## src/rtl/sd_cmd_responder.sv

```systemverilog
// sd_cmd_responder: card-side SD CMD engine - receives 48-bit host commands, checks CRC7,
// hands index/argument to card logic and serialises the response. Define SD_RESP_R2_EN for 136-bit R2.
module sd_cmd_responder #(
  parameter int unsigned NCR = 2
) (
  input  logic         iclk,
  input  logic         irst_n,
  input  logic         icmd_sd,
  output logic         ocmd_sd,
  output logic         ocmd_sd_en,
  output logic         ocmd_valid,
  output logic [5:0]   ocmd_index,
  output logic [31:0]  ocmd_arg,
  output logic         ocrc_err,
  output logic         oresp_ready,
  input  logic         iresp_valid,
  input  logic         iresp_none,
  input  logic         iresp_long,
  input  logic         iresp_nocrc,
  input  logic [127:0] iresp_data,
  output logic         obusy
);

`ifdef SD_RESP_R2_EN
  localparam int unsigned TXW = 8;
  localparam int unsigned SRW = 128;
`else
  localparam int unsigned TXW = 6;
  localparam int unsigned SRW = 40;
`endif
  localparam logic [5:0] NCR_M1 = 6'(NCR - 1);

  typedef enum logic [2:0] {IDLE, RX, CHECK, WAIT_RESP, TX} state_t;
  state_t state;

  logic [46:0]    rx_sr;
  logic [5:0]     rx_cnt;
  logic [6:0]     crc_q;
  logic [5:0]     ncr_cnt;
  logic [SRW-1:0] tx_sr;
  logic [TXW-1:0] tx_cnt;
  logic           tx_nocrc;
  logic [TXW-1:0] crc_lo, crc_pos, crc_end, tx_len;

`ifdef SD_RESP_R2_EN
  logic tx_long;
  logic unused_lsb;
  assign unused_lsb = ^iresp_data[7:0];
`else
  logic unused_in;
  assign unused_in = ^{iresp_long, iresp_data[127:38]};
`endif

  function automatic logic [6:0] crc7_step(input logic [6:0] c, input logic b);
    logic fb;
    fb = c[6] ^ b;
    return {c[5:3], c[2] ^ fb, c[1:0], fb};
  endfunction

  always_comb begin
    crc_lo  = '0;
    crc_pos = TXW'(40);
    crc_end = TXW'(47);
    tx_len  = TXW'(48);
`ifdef SD_RESP_R2_EN
    if (tx_long) begin
      crc_lo  = TXW'(8);
      crc_pos = TXW'(128);
      crc_end = TXW'(135);
      tx_len  = TXW'(136);
    end
`endif
  end

  assign obusy = (state != IDLE);

  always_ff @(posedge iclk or negedge irst_n) begin
    if (!irst_n) begin
      state       <= IDLE;
      ocmd_sd     <= 1'b1;
      ocmd_sd_en  <= 1'b0;
      ocmd_valid  <= 1'b0;
      ocmd_index  <= '0;
      ocmd_arg    <= '0;
      ocrc_err    <= 1'b0;
      oresp_ready <= 1'b0;
      rx_sr       <= '0;
      rx_cnt      <= '0;
      crc_q       <= '0;
      ncr_cnt     <= '0;
      tx_sr       <= '0;
      tx_cnt      <= '0;
      tx_nocrc    <= 1'b0;
`ifdef SD_RESP_R2_EN
      tx_long     <= 1'b0;
`endif
    end else begin
      ocmd_valid <= 1'b0;
      ocrc_err   <= 1'b0;
      unique case (state)
        IDLE: begin
          if (!icmd_sd) begin
            state  <= RX;
            rx_cnt <= 6'd1;
            rx_sr  <= '0;
            crc_q  <= '0;
          end
        end
        RX: begin
          rx_sr <= {rx_sr[45:0], icmd_sd};
          if (rx_cnt < 6'd40) crc_q <= crc7_step(crc_q, icmd_sd);
          if (rx_cnt == 6'd47) state <= CHECK;
          else rx_cnt <= rx_cnt + 6'd1;
        end
        CHECK: begin
          if (!rx_sr[46]) begin
            state <= IDLE;
          end else if ((rx_sr[7:1] != crc_q) || !rx_sr[0]) begin
            ocrc_err <= 1'b1;
            state    <= IDLE;
          end else begin
            ocmd_index  <= rx_sr[45:40];
            ocmd_arg    <= rx_sr[39:8];
            ocmd_valid  <= 1'b1;
            oresp_ready <= 1'b1;
            ncr_cnt     <= 6'd1;
            state       <= WAIT_RESP;
          end
        end
        WAIT_RESP: begin
          if (ncr_cnt != 6'h3F) ncr_cnt <= ncr_cnt + 6'd1;
          if (iresp_valid) begin
            oresp_ready <= 1'b0;
            if (iresp_none) begin
              state <= IDLE;
            end else begin
              state    <= TX;
              tx_cnt   <= '0;
              crc_q    <= '0;
              tx_nocrc <= iresp_nocrc;
`ifdef SD_RESP_R2_EN
              tx_long <= iresp_long;
              if (iresp_long) tx_sr <= {2'b00, 6'h3F, iresp_data[127:8]};
              else            tx_sr <= {2'b00, iresp_data[37:0], 88'b0};
`else
              tx_sr <= {2'b00, iresp_data[37:0]};
`endif
            end
          end else if (!icmd_sd) begin
            oresp_ready <= 1'b0;
            state       <= RX;
            rx_cnt      <= 6'd1;
            rx_sr       <= '0;
            crc_q       <= '0;
          end
        end
        TX: begin
          if (ncr_cnt != 6'h3F) ncr_cnt <= ncr_cnt + 6'd1;
          // ncr_cnt holds (edge - E - 1); the start bit waits until edge E+NCR
          if ((tx_cnt != '0) || (ncr_cnt >= NCR_M1)) begin
            if (tx_cnt == tx_len) begin
              ocmd_sd_en <= 1'b0;
              ocmd_sd    <= 1'b1;
              state      <= IDLE;
            end else begin
              ocmd_sd_en <= 1'b1;
              tx_cnt     <= tx_cnt + TXW'(1);
              if (tx_cnt < crc_pos) begin
                ocmd_sd <= tx_sr[SRW-1];
                tx_sr   <= {tx_sr[SRW-2:0], 1'b0};
                if (tx_cnt >= crc_lo) crc_q <= crc7_step(crc_q, tx_sr[SRW-1]);
              end else if (tx_cnt < crc_end) begin
                ocmd_sd <= tx_nocrc | crc_q[6];
                crc_q   <= {crc_q[5:0], 1'b0};
              end else begin
                ocmd_sd <= 1'b1;
              end
            end
          end
        end
        default: state <= IDLE;
      endcase
    end
  end

endmodule

```

## config.mk

```make
export PLATFORM = asap7
export DESIGN_NAME = sd_cmd_responder
export DESIGN_NICKNAME = d
export VERILOG_FILES = /design/src/rtl/sd_cmd_responder.sv
export SDC_FILE = /design/constraint.sdc
export NUM_CORES = 1
export LEC_CHECK = 0
export BUFFER_PORTS_ARGS = -buffer_cell BUFx2_ASAP7_75t_R
export CAP_MARGIN = 0
export CELL_PAD_IN_SITES_DETAIL_PLACEMENT = 1
export CELL_PAD_IN_SITES_GLOBAL_PLACEMENT = 2
export CORE_MARGIN = 1.2
export CORE_UTILIZATION = 25
export CORNER = BC
export CTS_CLUSTER_DIAMETER = 25
export DETAILED_ROUTE_END_ITERATION = 6
export PLACE_DENSITY_LB_ADDON = 0.1
export SLEW_MARGIN = 30
export SYNTH_ARGS = -nofsm -noshare
export SYNTH_HDL_FRONTEND = slang
export SYNTH_SLANG_ARGS = --single-unit
```

## constraint.sdc

```tcl
# times in ps, capacitances in fF
create_clock -name iclk -period 670 [get_ports iclk]
set_clock_uncertainty 15 [all_clocks]
set_input_delay 33.5 -clock iclk [delete_from_list [all_inputs] [get_ports iclk]]
set_output_delay 33.5 -clock iclk [all_outputs]
set_load 1 [all_outputs]
```

Word level (Yosys, flattened, before mapping)
Index checks and enable logic that the tools add are counted.
{"block": "word_totals", "ff_bits": 159, "latch_bits": 0, "mem_bits_rw": 0, "romBits": 0, "input_bits": 135, "output_inout_bits": 44, "elab_cells": 134, "n_memories": 0}
{"block": "op_classes", "addsub": 3, "n_mul": 0, "div": 0, "order_cmp": 5, "eq_ne": 25, "shifts": 0, "muxes": 56, "bitwise_logic": 7, "n_reduce_logical": 23}
{"operator": "$mux W40", "count": 5}
{"operator": "$pmux W47 S3", "count": 1}
{"operator": "$mux W47", "count": 2}
{"operator": "$pmux W40 S2", "count": 1}
{"operator": "$mux W7", "count": 9}
{"operator": "$mux W6", "count": 10}
{"operator": "$pmux W7 S4", "count": 1}
{"operator": "$ne A2 B2 Y1 const B", "count": 12}
{"operator": "$pmux W6 S2", "count": 2}
{"operator": "$add A6 B1 Y6 const B", "count": 3}
{"operator": "$lt A6 B6 Y1 const B", "count": 3}
{"operator": "$mux W3", "count": 6}
{"operator": "$pmux W6 S3", "count": 1}
{"operator": "$pmux W3 S5", "count": 1}
{"operator": "$mux W1", "count": 14}
{"operator": "$eq A6 B6 Y1 const B", "count": 2}
{"operator": "$ge A6 B1 Y1 const B", "count": 2}
{"operator": "$ne A3 B3 Y1 const B", "count": 4}
{"operator": "$reduce_and A3 Y1", "count": 4}
{"operator": "$reduce_and A4 Y1", "count": 2}
{"operator": "$ne A7 B7 Y1", "count": 1}
{"operator": "$reduce_and A7 Y1", "count": 1}
{"operator": "$eq A3 B2 Y1 const B", "count": 2}
{"operator": "$ne A6 B6 Y1 const B", "count": 1}
{"operator": "other kinds (19)", "count": 29}

Longest topological paths before layout
{"block": "depth", "depth_word": 7, "depth_mapped": 8, "mapped_depth_nobuf": 5}

Worst setup path after synthesis
Ideal clock, no wire load.
{"block": "synth_timing", "path_type": "register to register", "startpoint": "reg tx_cnt[1]", "endpoint": "reg tx_sr[10]", "setup_ps": 14.8, "t_arrival_ps": 205.4, "required_time_ps": 640.2, "setup_slack_ps": 434.8, "stages_incl_launch_ff": 7, "path_buffers": 1, "synth_period_minus_slack_ps": 235.2, "cell_sequence": "DFFASRHQNx1 > AND4x1 > AO211x2 > AO21x2 > AO21x2 > BUFx6f > AO32x2"}
{"block": "synth_via", "elab_chain_len": 4, "elab_cells_between_ends": 8, "cone_classes": "1 x order compare; 4 x eq/ne; 3 x reduce/logical"}
{"item": "from (decl)", "line_no": "41", "text": "logic [TXW-1:0] tx_cnt;"}
{"item": "from (signal assigned)", "line_no": "167", "text": "tx_cnt <= tx_cnt + TXW'(1);"}
{"item": "parallel branches: the longest is 3 deep, another holds $lt A6 B6 Y1"}
{"item": "$reduce_and A6 Y1 (no source line) *"}
{"item": "to (signal assigned)", "line_no": "146", "text": "tx_sr <= {2'b00, iresp_data[37:0]};"}
{"item": "to (signal assigned)", "line_no": "170", "text": "tx_sr <= {tx_sr[SRW-2:0], 1'b0};"}
{"item": "to (decl)", "line_no": "40", "text": "logic [SRW-1:0] tx_sr;"}
Mark *: on every way between the ends.
A chain may end at the register's enable or synchronous reset.

Worst setup path after layout
{"block": "layout_timing", "startpoint": "reg state[0]", "endpoint": "reg crc_q[3]"}
{"block": "layout_via", "elab_chain_len": 3, "elab_cells_between_ends": 13, "cone_classes": "9 x eq/ne; 1 x mux; 3 x reduce/logical"}
{"item": "from (decl)", "line_no": "34", "text": "state_t state;"}
{"item": "from (signal assigned)", "line_no": "79", "text": "state <= IDLE;"}
{"item": "from (signal assigned)", "line_no": "103", "text": "state <= RX;"}
{"item": "from (signal assigned)", "line_no": "112", "text": "if (rx_cnt == 6'd47) state <= CHECK;"}
{"item": "$eq A3 B3 Y1 (tied with other cells)", "line_no": "100", "text": "unique case (state)"}
{"item": "$ne A3 B3 Y1 (no source line) (tied with other cells)"}
{"item": "$reduce_and A7 Y1 (no source line)"}
{"item": "to (signal assigned)", "line_no": "111", "text": "if (rx_cnt < 6'd40) crc_q <= crc7_step(crc_q, icmd_sd);"}
{"item": "to (signal assigned)", "line_no": "171", "text": "if (tx_cnt >= crc_lo) crc_q <= crc7_step(crc_q, tx_sr[SRW-1]);"}
{"item": "to (signal assigned)", "line_no": "174", "text": "crc_q <= {crc_q[5:0], 1'b0};"}
{"item": "to (decl)", "line_no": "38", "text": "logic [6:0] crc_q;"}
Several ways; a longest one is shown, not always the timed one.

==> metrics.log <==
INFO  metric clock-root-buffer = BUFx4
INFO  metric gr-usage-m2 = 13.0%
INFO  metric cp-end-kind = register
INFO  metric final_critical_path_setup_slack = 319 ps
INFO  metric synthesis.area = 113 um^2
INFO  metric dieHeight = 23.6 um
INFO  metric finalHoldWorstSlack = 4.05 ps
INFO  metric cap_viol_max_count = 0
INFO  metric power_frac_clock = 24.4%
INFO  metric gpl.final_weighted_congestion = 0.510
INFO  metric tritoncts = done
INFO  metric die_area = 558 um^2
INFO  metric grt_pass1_vias = 7776
INFO  metric row_count = 78
INFO  metric postLayoutCoreUtil = 31.3%
INFO  metric average_cell_area_after_synthesis = 0.168 um^2
INFO  metric crit_chain = AND2x2 > NAND2x1 > OR2x2 > AND3x1 > OAI22x1
INFO  metric maxSlewViolCount = 0
INFO  metric timing.hold.worst_endpoint = tx_sr[33]
INFO  metric place_ws = 313 ps
INFO  metric setup-violations-final = 0
INFO  metric power_density = 9660 nW/um^2
INFO  metric final_nets = 1121
INFO  metric first_pass_iters = 4
INFO  metric wp_buf_inv = 0
INFO  metric slew-limit-headroom = 33.8%
INFO  metric grt_setup_unrepaired = no
INFO  metric sequential_cell_area = 60.3 um^2
INFO  metric grt_overflow_total = 0
INFO  metric num_antenna_cells = 0
INFO  metric combPwrFrac = 40.3%
INFO  metric unique_masters_post_synth = 45
INFO  metric drtAntennaViolNets = 0
INFO  metric critical_path.reg2reg.endpoint = crc_q[3]
INFO  metric dr_total_vias = 7808
INFO  metric avgRoutedWirePerCell = 2.27 um
INFO  metric power.static_leakage = 58.3 nW
INFO  metric synth_to_layout_area_growth = 23.8%
INFO  metric irDropWorstVdd = 2.68 mV
INFO  metric worst-endpoint-arrival = 391 ps
INFO  metric route.final.wire_length = 2610 um
INFO  metric worst_pin_slew = 212 ps
INFO  metric fin_tns_setup = 0 ps
INFO  metric grt.total_usage = 5.83%
INFO  metric holdCritStartpoint = iresp_data[33]
INFO  metric initialDrtViolationCount = 137
INFO  metric synthCells = 672
INFO  metric total_switching_power = 0.000530 W
INFO  metric crit_path_top_delay_cell = DFFASRHQNx1
INFO  metric seq_power_share = 35.4%
INFO  metric cts-buffers-inserted = 17
INFO  metric post-route-drc-count = 0
INFO  metric min-delay-path-class = in2reg
INFO  metric initial_core_util = 25.3%
INFO  metric dpl.cell_count = 1027
INFO  metric clk_latency = 65 ps
INFO  metric wire_length_of_the_first_global_routing_pass = 4170 um
INFO  metric pin_count_of_the_biggest_net_entering_global_routing = 104
INFO  metric num-fill-cells = 2329
INFO  metric min_period_over_period = 52.4%
INFO  metric numPortBuffers = 87
INFO  metric yosysTopAreaCell = DFFASRHQNx1
INFO  metric final_period_minus_worst_setup_slack = 351 ps
INFO  metric yosysTopAreaCellShare = 53.5%
INFO  metric max_stage_delay = 77 ps
INFO  metric multi_input_area = 43.5 um^2
INFO  metric reg2reg_setup_slack = 319 ps
INFO  metric globalRoutem4Util = 1.50%
INFO  metric grt_busiest_layer = M2
INFO  metric outcome = finished, final reports clean
INFO  metric cts_buffer_depth = 2
INFO  metric drive_gt1_share = 34.9%
INFO  metric groute.layer.m3.usage = 12.1%
INFO  metric intPower = 0.000817 W
INFO  metric critPathKind = reg2reg
INFO  metric sw_frac_of_total = 39.3%
INFO  metric ys_warn_count = 1
INFO  metric synth-seq-cells = 159
INFO  metric synthFlopType = DFFASRHQNx1
INFO  metric fp.dieW = 23.6 um
INFO  metric cts.sink_count = 159
INFO  metric post_drt_via_cell_ratio = 6.77
INFO  metric report.final.hold_viol_count = 0
INFO  metric top_level_port_count = 179
INFO  metric reg2reg_depth = 5
INFO  metric cp.required = 710 ps
INFO  metric dp_hpwl = 1640 um
INFO  metric clkTransAtPathRegs = 14 ps
INFO  metric cts_h_tree_lvls = 4
INFO  metric start_kind = register
INFO  metric non_filler_instance_count_after_layout = 1154
INFO  metric min_path_cells = 6
INFO  metric timing.critical_path.fanout_max = 42
INFO  metric placeableCoreArea = 446 um^2
INFO  metric cp_top_family = simple AND/OR/NAND/NOR gates
INFO  metric yosysSeqAreaShare = 53.5%
INFO  metric cts_resized = 0
INFO  metric synth_top_cells_by_area = DFFASRHQNx1 54%, OAI22x1 7.2%, AOI21x1 4.8%
INFO  metric crit-reg2reg-launch = state[0]
INFO  metric timing.fmax = 2.85 GHz
INFO  metric async_reset_ff_share = 100%
==> cell usage after synthesis (all sizes together), types with 8 or more instances <==
cell type,n
AND2,10
AND3,9
AO21,13
AO22,39
AO32,31
AOI21,46
AOI22,9
BUF,52
DFFASRHQN,159
INV,102
NAND2,16
NOR2,8
OA21,48
OA211,8
OAI21,8
OAI22,56
OR2,8
OR3,10
==> how the worst max path moves through the flow <==
stage              start         to  depth (start not counted)
3_5_place_dp    state[0]   crc_q[3]                          5
3_3_place_gp    state[0]   crc_q[3]                          5
4_1_cts         state[0]   crc_q[3]                          5
6_report        state[0]   crc_q[3]                          5
2_1_floorplan  tx_cnt[1]  tx_sr[10]                          6
5_1_grt         state[0]   crc_q[0]                          5
==> final cells by class <==
type | count | share of cell area, %
Timing Repair Buffer | 189 | 10.5
Clock inverter | 3 | 0.188
Multi-Input combinational cell | 358 | 31.2
Sequential cell | 159 | 43.2
Tap cell | 156 | 3.26
Clock buffer | 28 | 3.40
Inverter | 102 | 3.23
Tie cell | 159 | 4.99
==> worst reg2reg max path, stage by stage, from the launching register on <==
cell and delay (ps):
DFFASRHQNx1 77, AND2x2 40, NAND2x1 75, OR2x2 69, AND3x1 52, OAI22x1 15
==> sequential cells by signal, indices dropped and copies added (netlist names), 3 cells and up <==
signal	flops
state	3
ocmd_index	6
ocmd_arg	32
crc_q	7
ncr_cnt	6
tx_sr	40
rx_sr	47
rx_cnt	6
tx_cnt	6
==> power groups by stage <==
| stage | clock network (W) | registers, W | logic [W] |
|---|---|---|---|
| 2_1_floorplan | 0 | 0.000460 | 0.000457 |
| 3_3_place_gp | 0 | 0.000483 | 0.000480 |
| 5_1_grt | 0.000347 | 0.000484 | 0.000575 |
| 6_report | 0.000329 | 0.000477 | 0.000543 |
| 3_5_place_dp | 0 | 0.000484 | 0.000519 |
| 4_1_cts | 0.000336 | 0.000478 | 0.000534 |
==> through the flow <==
stage | cell area [um^2] | total power, W
after global placement | 126 | 0.000962
after global routing | 139 | 0.00141
after CTS | 139 | 0.00135
after floorplan | 120 | 0.000917
after detailed placement | 127 | 0.00100
final | 139 | 0.00135
==> kinds of logic (layout without fill, tap and decap cells) <==
kind of cell    Yosys count  count (layout)  share of synthesized area [%]
compound gates          272             272                           30.7
flops                   159             159                           53.5
buf+inv                 154             322                           7.94
simple gates             79              79                           6.82
xor+xnor                  7               7                          0.997
other cells               1             159                         0.0388
==> layer usage <==
metal  vias up  routed length [um]
M7           -                   0
M6           0                   0
M5           0                  72
M4          59                 123
M3         267                1330
M2        4623                1090
M1        2859                   -
==> placed cells by master, fill, tap and decap left out, types with 3 or more instances in the layout <==
master       instances
OR4x1                3
BUFx6f               4
BUFx8                4
AOI211x1             4
AO22x1              38
OA211x2              8
TIEHIx1            159
DFFASRHQNx1        159
XNOR2x2              4
BUFx2              186
XOR2x2               3
AOI21x1             46
OR2x2                8
AO21x1              11
NAND2x1             16
AO32x2              30
AND3x1               8
AOI22x1              9
OA21x2              48
NOR2x1               8
OAI21x1              8
OAI22x1             56
AND4x1               7
OR3x1                9
INVx1              100
AND2x2              10
BUFx10              17
==> what timing repair did <==
item	CTS	global route
hold endpoints to repair	99	1
hold buffers	93	1
setup buffers	0	0
(Power assumes the default switching activity.)
